### src/rtl/sar_caparray_ctrl_if.sv
// Bus between the SAR sequencer and the caparray/comparator side.
// Optional differential bus: define CAPARRAY_BOTPLATE_D_EN to add cap_botplate_d.
interface sar_caparray_ctrl_if #(
    parameter int unsigned WIDTH = 16
) ();
    logic             start;
    logic             abort;
    logic             comp_in;
    logic             sample;
    logic [WIDTH-1:0] cap_botplate;
    logic             busy;
    logic             done;
    logic [WIDTH-1:0] result;
`ifdef CAPARRAY_BOTPLATE_D_EN
    logic [WIDTH-1:0] cap_botplate_d;

    modport master (
        input  start, abort, comp_in,
        output sample, cap_botplate, busy, done, result, cap_botplate_d
    );
    modport slave (
        output start, abort, comp_in,
        input  sample, cap_botplate, busy, done, result, cap_botplate_d
    );
`else
    modport master (
        input  start, abort, comp_in,
        output sample, cap_botplate, busy, done, result
    );
    modport slave (
        output start, abort, comp_in,
        input  sample, cap_botplate, busy, done, result
    );
`endif
endinterface

### src/rtl/sar_caparray_ctrl.sv
// SAR sequencer driving the caparray bottom plates and resolving a WIDTH-bit code
// from the top-plate comparator. Track phase of SAMPLE_CYC cycles, then one trial per
// bit held SETTLE_CYC cycles, MSB first. Abort returns to idle without a result.
// Optional feature macro: CAPARRAY_BOTPLATE_D_EN (complementary bottom-plate bus).
module sar_caparray_ctrl #(
    parameter int unsigned WIDTH      = 16,
    parameter int unsigned SAMPLE_CYC = 2,
    parameter int unsigned SETTLE_CYC = 1
) (
    input  logic                clk,
    input  logic                rst,
    sar_caparray_ctrl_if.master bus
);

    localparam int unsigned KW      = $clog2(WIDTH);
    localparam int unsigned CNT_MAX = (SAMPLE_CYC > SETTLE_CYC) ? SAMPLE_CYC : SETTLE_CYC;
    localparam int unsigned CW      = (CNT_MAX > 1) ? $clog2(CNT_MAX) : 1;

    localparam logic [CW-1:0] SampleLast = CW'(SAMPLE_CYC - 1);
    localparam logic [CW-1:0] SettleLast = CW'(SETTLE_CYC - 1);
    localparam logic [KW-1:0] KMsb       = KW'(WIDTH - 1);

    typedef enum logic [1:0] {StIdle, StSample, StConv, StDone} state_e;

    state_e           state_q, state_d;
    logic [KW-1:0]    k_q, k_d;
    logic [CW-1:0]    cnt_q, cnt_d;
    logic [WIDTH-1:0] code_q, code_d;      // decided bits above k; final code after DONE
    logic [WIDTH-1:0] result_q, result_d;
    logic [WIDTH-1:0] k_onehot;
    logic [WIDTH-1:0] cap_drive;

    assign k_onehot = {{(WIDTH-1){1'b0}}, 1'b1} << k_q;

`ifdef CAPARRAY_BOTPLATE_D_EN
    // Marks that code_q holds a completed conversion, so idle drives its complement.
    logic cplt_q, cplt_d;
`endif

    // State and datapath registers, synchronous reset.
    always_ff @(posedge clk) begin
        if (rst) begin
            state_q  <= StIdle;
            k_q      <= '0;
            cnt_q    <= '0;
            code_q   <= '0;
            result_q <= '0;
`ifdef CAPARRAY_BOTPLATE_D_EN
            cplt_q   <= 1'b0;
`endif
        end else begin
            state_q  <= state_d;
            k_q      <= k_d;
            cnt_q    <= cnt_d;
            code_q   <= code_d;
            result_q <= result_d;
`ifdef CAPARRAY_BOTPLATE_D_EN
            cplt_q   <= cplt_d;
`endif
        end
    end

    // Next-state: phase timing, bit trials and abort handling.
    always_comb begin
        state_d  = state_q;
        k_d      = k_q;
        cnt_d    = cnt_q;
        code_d   = code_q;
        result_d = result_q;
`ifdef CAPARRAY_BOTPLATE_D_EN
        cplt_d   = cplt_q;
`endif
        unique case (state_q)
            StIdle: begin
                // Abort beats a simultaneous start.
                if (bus.start && !bus.abort) begin
                    state_d = StSample;
                    cnt_d   = '0;
                    code_d  = '0;
`ifdef CAPARRAY_BOTPLATE_D_EN
                    cplt_d  = 1'b0;
`endif
                end
            end
            StSample: begin
                if (bus.abort) begin
                    state_d = StIdle;
                    cnt_d   = '0;
                    code_d  = '0;
                end else if (cnt_q == SampleLast) begin
                    state_d = StConv;
                    cnt_d   = '0;
                    k_d     = KMsb;
                end else begin
                    cnt_d = cnt_q + CW'(1);
                end
            end
            StConv: begin
                if (bus.abort) begin
                    state_d = StIdle;
                    cnt_d   = '0;
                    code_d  = '0;
                end else if (cnt_q == SettleLast) begin
                    cnt_d = '0;
                    // comp_in=1 means the trial overshot: drop bit k.
                    if (!bus.comp_in) begin
                        code_d = code_q | k_onehot;
                    end
                    if (k_q == '0) begin
                        state_d  = StDone;
                        result_d = code_d;
`ifdef CAPARRAY_BOTPLATE_D_EN
                        cplt_d   = 1'b1;
`endif
                    end else begin
                        k_d = k_q - KW'(1);
                    end
                end else begin
                    cnt_d = cnt_q + CW'(1);
                end
            end
            StDone: begin
                state_d = StIdle;
            end
            default: begin
                state_d = StIdle;
            end
        endcase
    end

    // Bottom-plate drive decoded from phase.
    always_comb begin
        cap_drive = '0;
        unique case (state_q)
            StIdle:   cap_drive = code_q;
            StSample: cap_drive = '0;
            StConv:   cap_drive = code_q | k_onehot;
            StDone:   cap_drive = code_q;
            default:  cap_drive = '0;
        endcase
    end

    assign bus.sample       = (state_q == StSample);
    assign bus.busy         = (state_q == StSample) || (state_q == StConv);
    assign bus.done         = (state_q == StDone);
    assign bus.result       = result_q;
    assign bus.cap_botplate = cap_drive;

`ifdef CAPARRAY_BOTPLATE_D_EN
    // Complement is live only while a trial or a completed code is on the plates.
    always_comb begin
        bus.cap_botplate_d = '0;
        unique case (state_q)
            StIdle:   bus.cap_botplate_d = cplt_q ? ~cap_drive : '0;
            StSample: bus.cap_botplate_d = '0;
            StConv:   bus.cap_botplate_d = ~cap_drive;
            StDone:   bus.cap_botplate_d = ~cap_drive;
            default:  bus.cap_botplate_d = '0;
        endcase
    end
`endif

endmodule
### src/flat_wrapper.sv
// flat-port wrapper written by rule: the top's interface ports become plain ports
module sar_caparray_ctrl_flat 
#(
    parameter int unsigned WIDTH      = 16,
    parameter int unsigned SAMPLE_CYC = 2,
    parameter int unsigned SETTLE_CYC = 1
)
  (clk, rst, bus_start, bus_abort, bus_comp_in, bus_sample, bus_cap_botplate, bus_busy, bus_done, bus_result);
  sar_caparray_ctrl_if #(.WIDTH(WIDTH)) bus_i ();
  input  logic clk;
  input  logic rst;
  input wire logic [$bits(bus_i.start)-1:0] bus_start;
  input wire logic [$bits(bus_i.abort)-1:0] bus_abort;
  input wire logic [$bits(bus_i.comp_in)-1:0] bus_comp_in;
  output wire logic [$bits(bus_i.sample)-1:0] bus_sample;
  output wire logic [$bits(bus_i.cap_botplate)-1:0] bus_cap_botplate;
  output wire logic [$bits(bus_i.busy)-1:0] bus_busy;
  output wire logic [$bits(bus_i.done)-1:0] bus_done;
  output wire logic [$bits(bus_i.result)-1:0] bus_result;
  assign bus_i.start = bus_start;
  assign bus_i.abort = bus_abort;
  assign bus_i.comp_in = bus_comp_in;
  assign bus_sample = bus_i.sample;
  assign bus_cap_botplate = bus_i.cap_botplate;
  assign bus_busy = bus_i.busy;
  assign bus_done = bus_i.done;
  assign bus_result = bus_i.result;
  sar_caparray_ctrl #(.WIDTH(WIDTH), .SAMPLE_CYC(SAMPLE_CYC), .SETTLE_CYC(SETTLE_CYC)) u_core (.clk(clk), .rst(rst), .bus(bus_i));
endmodule
### config.mk
export PLATFORM = ihp-sg13g2
export DESIGN_NAME = sar_caparray_ctrl_flat
export DESIGN_NICKNAME = d
export VERILOG_FILES = /design/src/rtl/sar_caparray_ctrl_if.sv /design/src/rtl/sar_caparray_ctrl.sv /design/src/flat_wrapper.sv
export SDC_FILE = /design/constraint.sdc
export NUM_CORES = 1
export LEC_CHECK = 0
export ABC_AREA = 1
export BUFFER_PORTS_ARGS = -buffer_cell sg13g2_buf_2
export CAP_MARGIN = 20
export CORE_ASPECT_RATIO = 0.8
export CORE_MARGIN = 30
export CORE_UTILIZATION = 40
export DETAILED_ROUTE_END_ITERATION = 10
export GPL_TIMING_DRIVEN = 0
export PLACE_DENSITY_LB_ADDON = 0.25
export SYNTH_ARGS = -nofsm -noshare
export SYNTH_HDL_FRONTEND = slang
export SYNTH_SLANG_ARGS = --single-unit
export TNS_END_PERCENT = 20
### constraint.sdc
create_clock -name clk -period 1.3 [get_ports clk]
set_clock_uncertainty 0.15 [all_clocks]
set_input_delay 0.065 -clock clk [delete_from_list [all_inputs] [get_ports clk]]
set_output_delay 0.065 -clock clk [all_outputs]
set_load 0.02 [all_outputs]
# After elaboration in Yosys (flattened, before gate mapping)
# Cells that the tools add are included.
[word_totals]
output_inout_bits = 35
in_bits = 5
elab_cells = 63
ff_bits = 39
[op_classes]
n_addsub = 2
n_reduce_logical = 13
muxes = 26
n_shift = 1
bitwise_logic = 3
n_eq_ne = 13
[ops]
columns = ["cell", "count"]
rows = [
  ["16-bit case mux with 3 select lines", 2],
  ["16-bit two-way mux", 5],
  ["4-bit two-way mux", 5],
  ["16-bit OR", 1],
  ["1-bit by 4-bit left shift with 16-bit output (first input constant)", 1],
  ["2-bit two-way mux", 6],
  ["4-bit AND reduction", 3],
  ["2-bit != test (second input constant)", 5],
  ["2-bit case mux with 4 select lines", 1],
  ["4-bit case mux with 2 select lines", 1],
  ["3-bit by 2-bit != test with 1-bit output (second input constant)", 2],
  ["6-bit AND reduction", 1],
  ["1-bit two-way mux", 5],
  ["2-bit equality test (second input constant)", 2],
  ["4-bit logical NOT", 1],
  ["2-bit by 1-bit != test with 1-bit output (second input constant)", 2],
  ["4-bit by 1-bit subtractor with 4-bit output (second input constant)", 1],
  ["3-bit != test (second input constant)", 1],
  ["1-bit case mux with 3 select lines", 1],
  ["3-bit nonzero test", 1],
  ["2-bit by 1-bit equality test with 1-bit output (second input constant)", 1],
  ["2-bit logical NOT", 1],
  ["1-bit inverter", 2],
  ["2-bit AND reduction", 1],
  ["other kinds (6)", 6],
]

# Logic depth before layout (Yosys ltp)
# Gate-level depths: netlist (run 1).
[depth]
depth_word = 6
mapped_depth = 9
ltp_nobuf = 8

# Least setup slack after synthesis (run 1)
# Ideal clock, no wire load.
[synth_timing]
path_kind = "reg-to-reg"
startpoint = "reg u_core.k_q[0]"
endpoint = "reg u_core.result_q[10], in the netlist u_core.bus.result[10]"
t_arrival_ps = 807
required_time_ps = 1030
synth_period_minus_slack_ps = 1077
stages_incl_launch_ff = 8
path_slack_ps = 223
setup_ps = 120
path_buffers = 2
cell_sequence = "dfrbpq_1 nor3_2 nand4_1 buf_4 buf_16 nand2b_2 nand2_1 nor2_1"
[synth_between]
elab_chain_cells = 3
word_cells_on_any_way = 5
classes_between = "shift: 1; mux: 1; bitwise: 1; reduce/logical: 2"
[synth_rtl]
columns = ["item", "line_no", "rtl"]
rows = [
  ["start: declaration", "sar_caparray_ctrl.sv:26", "logic [KW-1:0] k_q, k_d;"],
  ["start signal: assignment", "sar_caparray_ctrl.sv:53", "k_q <= k_d;"],
  ["1-bit by 4-bit left shift with 16-bit output", "sar_caparray_ctrl.sv:33", "assign k_onehot = {{(WIDTH-1){1'b0}}, 1'b1} << k_q;"],
  ["16-bit OR", "sar_caparray_ctrl.sv:107", "code_d = code_q | k_onehot;"],
  ["16-bit two-way mux", "sar_caparray_ctrl.sv:106", "if (!bus.comp_in) begin"],
  ["end signal: assignment", "sar_caparray_ctrl.sv:56", "result_q <= result_d;"],
  ["end: declaration", "sar_caparray_ctrl.sv:29", "logic [WIDTH-1:0] result_q, result_d;"],
]
# Parallel ways exist; a longest one is shown, timed or not.
# A chain may end at the register's enable or synchronous reset.

# Worst setup path after layout (run 1)
[layout_timing]
startpoint = "reg u_core.state_q[1]"
endpoint = "out bus_cap_botplate[4]"
[layout_between]
elab_chain_cells = 3
word_cells_on_any_way = 6
classes_between = "eq/ne: 3; mux: 1; reduce/logical: 2"
[layout_rtl]
columns = ["item", "line_no", "rtl"]
rows = [
  ["start: declaration", "sar_caparray_ctrl.sv:25", "state_e state_q, state_d;"],
  ["start signal: assignment", "sar_caparray_ctrl.sv:43", "state_q <= StIdle;"],
  ["start signal: assignment", "sar_caparray_ctrl.sv:52", "state_q <= state_d;"],
  ["2-bit equality test / 2-bit logical NOT (equally long branches)", "sar_caparray_ctrl.sv:134", "unique case (state_q)"],
  ["2-bit OR reduction (no line)", "n/a", ""],
  ["16-bit case mux with 3 select lines (*)", "sar_caparray_ctrl.sv:134", ""],
  ["end: declaration", "flat_wrapper.sv:16", "output wire logic [$bits(bus_i.cap_botplate)-1:0] bus_cap_botplate;"],
]
# Every way passes the cells marked *; elsewhere a longest branch is shown, timed or not.

==> flow_metrics.py, run 1 <==
metrics = {
    "global_route": {
        "grt.total_usage_pct": 4.886,
        "grt_pass1_vias": 2378,
        "grt_start_max_net_pins": 9,
        "grt_overflow": 0,
        "antenna_found_initial": 0,
        "grt_pass1_wl_mm": 14.91,
    },
    "floorplan": {
        "row_count": 24,
        "die_h_um": 152.5,
        "core-area_um2": 10450,
        "start_util_pct": 40.92,
        "die_w_um": 175.6,
        "nWellTaps": 0,
        "io_pins": 40,
        "dieArea_um2": 26780,
    },
    "timing": {
        "max_freq_mhz": 780.4,
        "setup_tns_ps": 0,
        "tightestPinTransition_ps": 215.0,
        "finalMaxSlewViolations": 0,
        "post-route-min-period_ps": 1281,
        "fanout_violations": 0,
        "finalSetupViolCount": 0,
        "timing.final.ws_setup_ps": 18.55,
        "max_slew_margin_pct": 91.43,
        "hold_violations": 0,
        "post-route-period-util_pct": 98.57,
        "rsz0062_at_grt": "true",
        "hold_ws_ps": 37.31,
    },
    "clock_network": {
        "insertion_delay_ps": 230,
        "root_buffer": "buf_4",
        "cts_tree": "done",
        "clkTransAtPathRegs_ps": 50,
        "cts_buffers": 9,
        "htree_num_levels": 3,
        "clockBufferDepth": 2,
        "cts_sinks": 39,
    },
    "logic_synthesis": {
        "syn_avg_cell_area_um2": 13.49,
        "synth_area_um2": 4277,
        "synth_top_flop_cell": "dfrbpq_1",
        "synth_cell_type_count": 28,
        "synth_seq_cells": 39,
        "ys_seq_area_share_pct": 44.68,
        "ys_warn_count": 1,
        "synth_cells": 317,
    },
    "drt": {
        "metal3_length_mm": 4.421,
        "dr.pass1.iters": 4,
        "dr_wl_metal4_um": 329,
        "vias_per_cell": 5.393,
        "ant_nets": 0,
        "drt_iter0_markers": 165,
        "post_drt_wl_per_cell_um": 22.24,
        "metal2_length_mm": 5.148,
        "drt_drc_violations_left": 0,
        "routed_wl_mm": 9.899,
        "vias": 2400,
    },
    "layout": {
        "diodes": 0,
        "nFillCells": 607,
        "areaGrowthSynthToFinish_pct": 34.11,
        "regArea_um2": 1923,
        "drive_above_1_share_pct": 26.97,
        "multiInputGateArea_um2": 1996,
        "final_nets": 451,
    },
    "critical_path": {
        "arrival_ps": 1070,
        "cp_top_family": "buffers and inverters",
        "cp_max_fo": 8,
        "timing.setup.critical_path_class": "reg2out",
        "worst_path_max_delay_cell": "dfrbpq_2",
        "crit_buf_inv": 4,
        "worstSetupStartpointType": "register",
        "end_kind": "primary output",
        "required_ps": 1090,
        "max_stage_delay_ps": 220,
        "path_cells": "nand2_2, inv_2, buf_8, buf_16, nand4_1, o21ai_1, buf_2",
    },
    "place": {
        "numPortBuffers": 38,
        "gp_congestion": 0.5011,
        "dp_slack_ps": -241.0,
        "dpl.hpwl_mm": 7.491,
    },
    "min_path": {
        "worstHoldPathType": "in2reg",
    },
    "pwr": {
        "peakVddDrop_uv": 7381,
        "power.total_mw": 3.311,
        "p_per_area_nw_per_um2": 577.3,
        "leakagePower_nw": 325.2,
    },
    "job": {
        "drv_cap": 0,
    },
    "run_status": {
        "outcome": "completed",
    },
}
through the flow:
| stage | instance area (µm²) | util [%] | instances |
|---|---|---|---|
| CTS | 5418 | 51.84 | 431 |
| finish | 5735 | 54.88 | 445 |
| detailed placement | 5013 | 47.97 | 409 |
| global placement | 4897 | 46.86 | 393 |
| global route | 5735 | 54.88 | 445 |
| floorplan | 4552 | - | 355 |
worst min-delay path, delay by kind of cell:
family | cells | cell delay [ps]
and+or+nand+nor | 2 | 120
buffers and inverters | 3 | 140
AOI/OAI and AO/OA | 1 | 60
flip-flops by register name, indices dropped and copies added (netlist names):
name               cells
u_core.bus.result     16
u_core.cnt_q           1
u_core.code_q         16
u_core.k_q             4
u_core.state_q         2
final cells by class:
| class | instances | share of cell area (%) |
|---|---|---|
| Timing Repair Buffer | 80 | 15.79 |
| Sequential cell | 39 | 33.53 |
| Buffer | 15 | 4.809 |
| Clock buffer | 9 | 2.278 |
| Inverter | 33 | 3.765 |
| Tie cell | 39 | 4.935 |
| Multi-Input combinational cell | 229 | 34.80 |
| Clock inverter | 1 | 0.09491 |
synthesized netlist by cell type, types with 2 or more instances:
library cell	number	share of area, %
nand2_1	80	14
nor2_1	43	7.3
dfrbpq_1	39	45
inv_1	27	3.4
o21ai_1	25	5.3
a21oi_1	21	4.5
nand3_1	21	4.5
nor3_1	13	2.8
nand4_1	6	1.5
buf_4	5	1.7
nand2b_1	5	1.1
buf_1	4	0.68
inv_2	4	0.68
nand2b_2	4	1.4
buf_8	3	1.7
buf_2	2	0.42
inv_4	2	0.51
nor2_2	2	0.51
nor2b_1	2	0.42
timing repair:
action	4_1_cts	5_1_grt
hold buffers	5	0
setup buffers	7	14
pin swaps	5	8
endpoints found under the setup margin	47	50
endpoints found under the hold margin	9	0
resized for setup	32	37
where the power goes:
group	total, mW	internal (mW)	switching [mW]
sequential	1.80	1.75	0.0473
combinational	0.984	0.472	0.512
clock	0.527	0.256	0.271
total	3.31	2.48	0.831
final timing paths:
check                                                     from                       endpoint  slack, ps  cells past startpoint
worst min-delay path                                 bus_abort      u_core.cnt_q$_SDFFE_PP0P_         40                      6
worst max register to register      u_core.k_q[3]$_SDFFE_PP0P_  u_core.code_q[6]$_SDFFE_PP0P_         40                      9
worst max-delay path            u_core.state_q[1]$_SDFFE_PP0P_            bus_cap_botplate[4]         20                      7
worst min register to register   u_core.code_q[3]$_SDFFE_PP0P_  u_core.code_q[3]$_SDFFE_PP0P_        150                      2
per-layer routing:
layer	GRT usage, %	vias up	part of all wire [%]
Metal1	-	1270	-
Metal4	0	0	3.3
Metal2	11.75	1081	52
Metal3	8.162	49	45
Metal5	0	-	0
placed cells by master, fill, tap and decap left out:
master,count
nor2b_2,1
a21oi_1,20
a21oi_2,1
dlygate4sd3_1,5
nand2b_1,5
buf_1,23
buf_4,18
nor2b_1,2
nand2_1,73
nor2_1,36
tiehi,39
nor2_2,9
and2_1,1
nand2_2,8
nand3_1,21
nand3b_1,1
buf_16,4
inv_2,7
xnor2_1,1
nor3_2,3
o21ai_1,25
inv_8,1
buf_2,45
inv_4,2
nand4_1,6
nor4_2,1
dfrbpq_1,32
dfrbpq_2,7
buf_8,9
nor3_1,11
inv_1,24
nand2b_2,4
cells by family (layout without fill, tap and decap cells):
logic type             after synthesis  count (layout)  share of synthesized area, %
XOR/XNOR                             1               1                        0.3394
buffers and inverters               48             138                         10.14
AND/OR/NAND/NOR                    182             182                         34.92
flip-flops                          39              39                         44.68
AO/OA/AOI/OAI                       46              46                         9.758
other                                1              39                        0.1697
Note: power is estimated with default switching activity, not from simulation.
==> run 2, diff against run 1 <==
SETUP_SLACK_MARGIN = 0.4   (was unset)
==> flow_metrics.py, run 2 (synthesis gave the netlist of run 1 again) <==
metrics = {
    "global_route": {
        "grt_pass1_wl_mm": 16.14,
        "grt_start_max_net_pins": 9,
        "grt_pass1_vias": 2496,
        "grt_overflow": 0,
        "antenna_found_initial": 0,
        "grt.total_usage_pct": 5.317,
    },
    "timing": {
        "fanout_violations": 0,
        "timing.final.ws_setup_ps": -21.77,
        "setup_tns_ps": -21.77,
        "hold_violations": 2,
        "finalSetupViolCount": 1,
        "tightestPinTransition_ps": 240.4,
        "max_slew_margin_pct": 90.41,
        "hold_ws_ps": -34.22,
        "rsz0062_at_grt": "true",
        "finalMaxSlewViolations": 0,
        "post-route-period-util_pct": 101.7,
        "max_freq_mhz": 756.6,
        "post-route-min-period_ps": 1322,
    },
    "critical_path": {
        "worstSetupStartpointType": "register",
        "max_stage_delay_ps": 230,
        "timing.setup.critical_path_class": "reg2out",
        "arrival_ps": 1110,
        "path_cells": "buf_1, buf_4, nand4_1, o21ai_1, buf_2",
        "required_ps": 1090,
        "cp_max_fo": 8,
        "end_kind": "primary output",
        "worst_path_max_delay_cell": "dfrbpq_2",
    },
    "drt": {
        "vias_per_cell": 5.300,
        "drt_drc_violations_left": 0,
        "vias": 2422,
        "post_drt_wl_per_cell_um": 23.07,
        "dr.pass1.iters": 4,
        "ant_nets": 0,
        "routed_wl_mm": 10.55,
        "drt_iter0_markers": 178,
    },
    "pwr": {
        "swShare_pct": 25.86,
        "leakagePower_nw": 309.7,
        "clock_power_share_pct": 17.5,
        "intPower_mw": 2.609,
        "power_switching_mw": 0.9100,
        "peakVddDrop_uv": 4488,
        "p_per_area_nw_per_um2": 581.8,
        "power_frac_seq_pct": 51.0,
        "combPwrFrac_pct": 31.5,
        "power.total_mw": 3.519,
    },
    "place": {
        "numPortBuffers": 38,
        "gp_congestion": 0.4962,
        "dpl.hpwl_mm": 7.573,
        "place_area_um2": 5030,
        "dp_slack_ps": -235.5,
        "dpl.cell_count": 409,
    },
    "layout": {
        "areaGrowthSynthToFinish_pct": 41.45,
        "drive_above_1_share_pct": 30.42,
        "multiInputGateArea_um2": 2068,
        "final_nets": 457,
        "layout_commonest_cell": "nand2_1",
        "nFillCells": 604,
        "design_area_um2": 6049,
        "fin_util_pct": 57.88,
        "instances_no_fill": 457,
        "diodes": 0,
        "regArea_um2": 1923,
        "layout_common_cells": "nand2_1, buf_2, tiehi",
    },
    "floorplan": {
        "row_count": 24,
        "start_util_pct": 40.92,
        "die_w_um": 175.6,
        "nWellTaps": 0,
        "die_h_um": 152.5,
        "dieArea_um2": 26780,
        "io_pins": 40,
        "core-area_um2": 10450,
    },
    "clock_network": {
        "root_buffer": "buf_4",
        "cts_buffers": 9,
        "cts_sinks": 39,
        "cts.hold.buffers_added": 3,
        "htree_num_levels": 3,
        "cts_tree": "done",
        "clkTransAtPathRegs_ps": 50,
        "insertion_delay_ps": 250,
        "clockBufferDepth": 2,
    },
    "min_path": {
        "worstHoldPathType": "in2reg",
    },
    "run_status": {
        "outcome": "complete, but fails checks",
        "violations": "negative hold slack, negative setup slack",
    },
    "job": {
        "drv_cap": 0,
    },
}
==> run 2: cell types whose count changed in the layout (fill, tap and decap cells not counted), moves of 4 or more <==
cell	change
buf_1	+10
buf_4	-4
buf_8	+5
inv_2	-6
nand2_1	-4
nand2_2	+4
nor2_1	-12
nor2_2	+12
==> run 2: what timing repair did <==
action	4_1_cts	5_1_grt
hold endpoints to repair	8	2
setup endpoints to repair	58	58
resized for setup	53	45
pin swaps	14	16
setup buffers	25	4
==> run 2: final timing paths <==
kind | from | to | slack (ps) | cells past startpoint
worst min-delay path | bus_abort | u_core.code_q[11]$_SDFFE_PP0P_ | -30 | 4
worst max register to register | u_core.k_q[2]$_SDFFE_PP0P_ | u_core.bus.result[4]$_SDFFE_PP0P_ | 30 | 9
worst max-delay path | u_core.k_q[3]$_SDFFE_PP0P_ | bus_cap_botplate[12] | -20 | 5
worst min register to register | u_core.code_q[3]$_SDFFE_PP0P_ | u_core.code_q[3]$_SDFFE_PP0P_ | 160 | 2
==> run 2: final cells by class <==
type	count	area share [%]
clock inverters	1	0.08998
repair buffers	86	18.00
flip-flops and latches	39	31.79
tie cells	39	4.679
inverters	33	3.659
multi-input cells	229	34.19
plain buffers	15	4.709
clock buffers	15	2.879
==> run 2: metal layers <==
metal / vias to the layer above / global-route usage, % / wire [µm]
Metal5: - / 0 / 0
Metal4: 0 / 0 / 326
Metal3: 56 / 8.601 / 4474
Metal2: 1083 / 13.15 / 5744
Metal1: 1283 / - / -
==> run 2: power by group through the flow <==
stage	logic, mW	clock network (mW)	registers (mW)
3_5_place_dp	0.721	0	1.82
6_report	1.11	0.614	1.79
4_1_cts	0.977	0.627	1.79
3_3_place_gp	0.678	0	1.81
5_1_grt	1.19	0.676	1.80
2_1_floorplan	0.460	0	1.84
==> run 2: worst max-delay path: cells and delay by family, from the launching register on <==
| family | cells | cell delay [ps] |
|---|---|---|
| flip-flops | 1 | 230 |
| AO/OA/AOI/OAI | 1 | 90 |
| AND/OR/NAND/NOR | 1 | 150 |
| buffers and inverters | 3 | 400 |
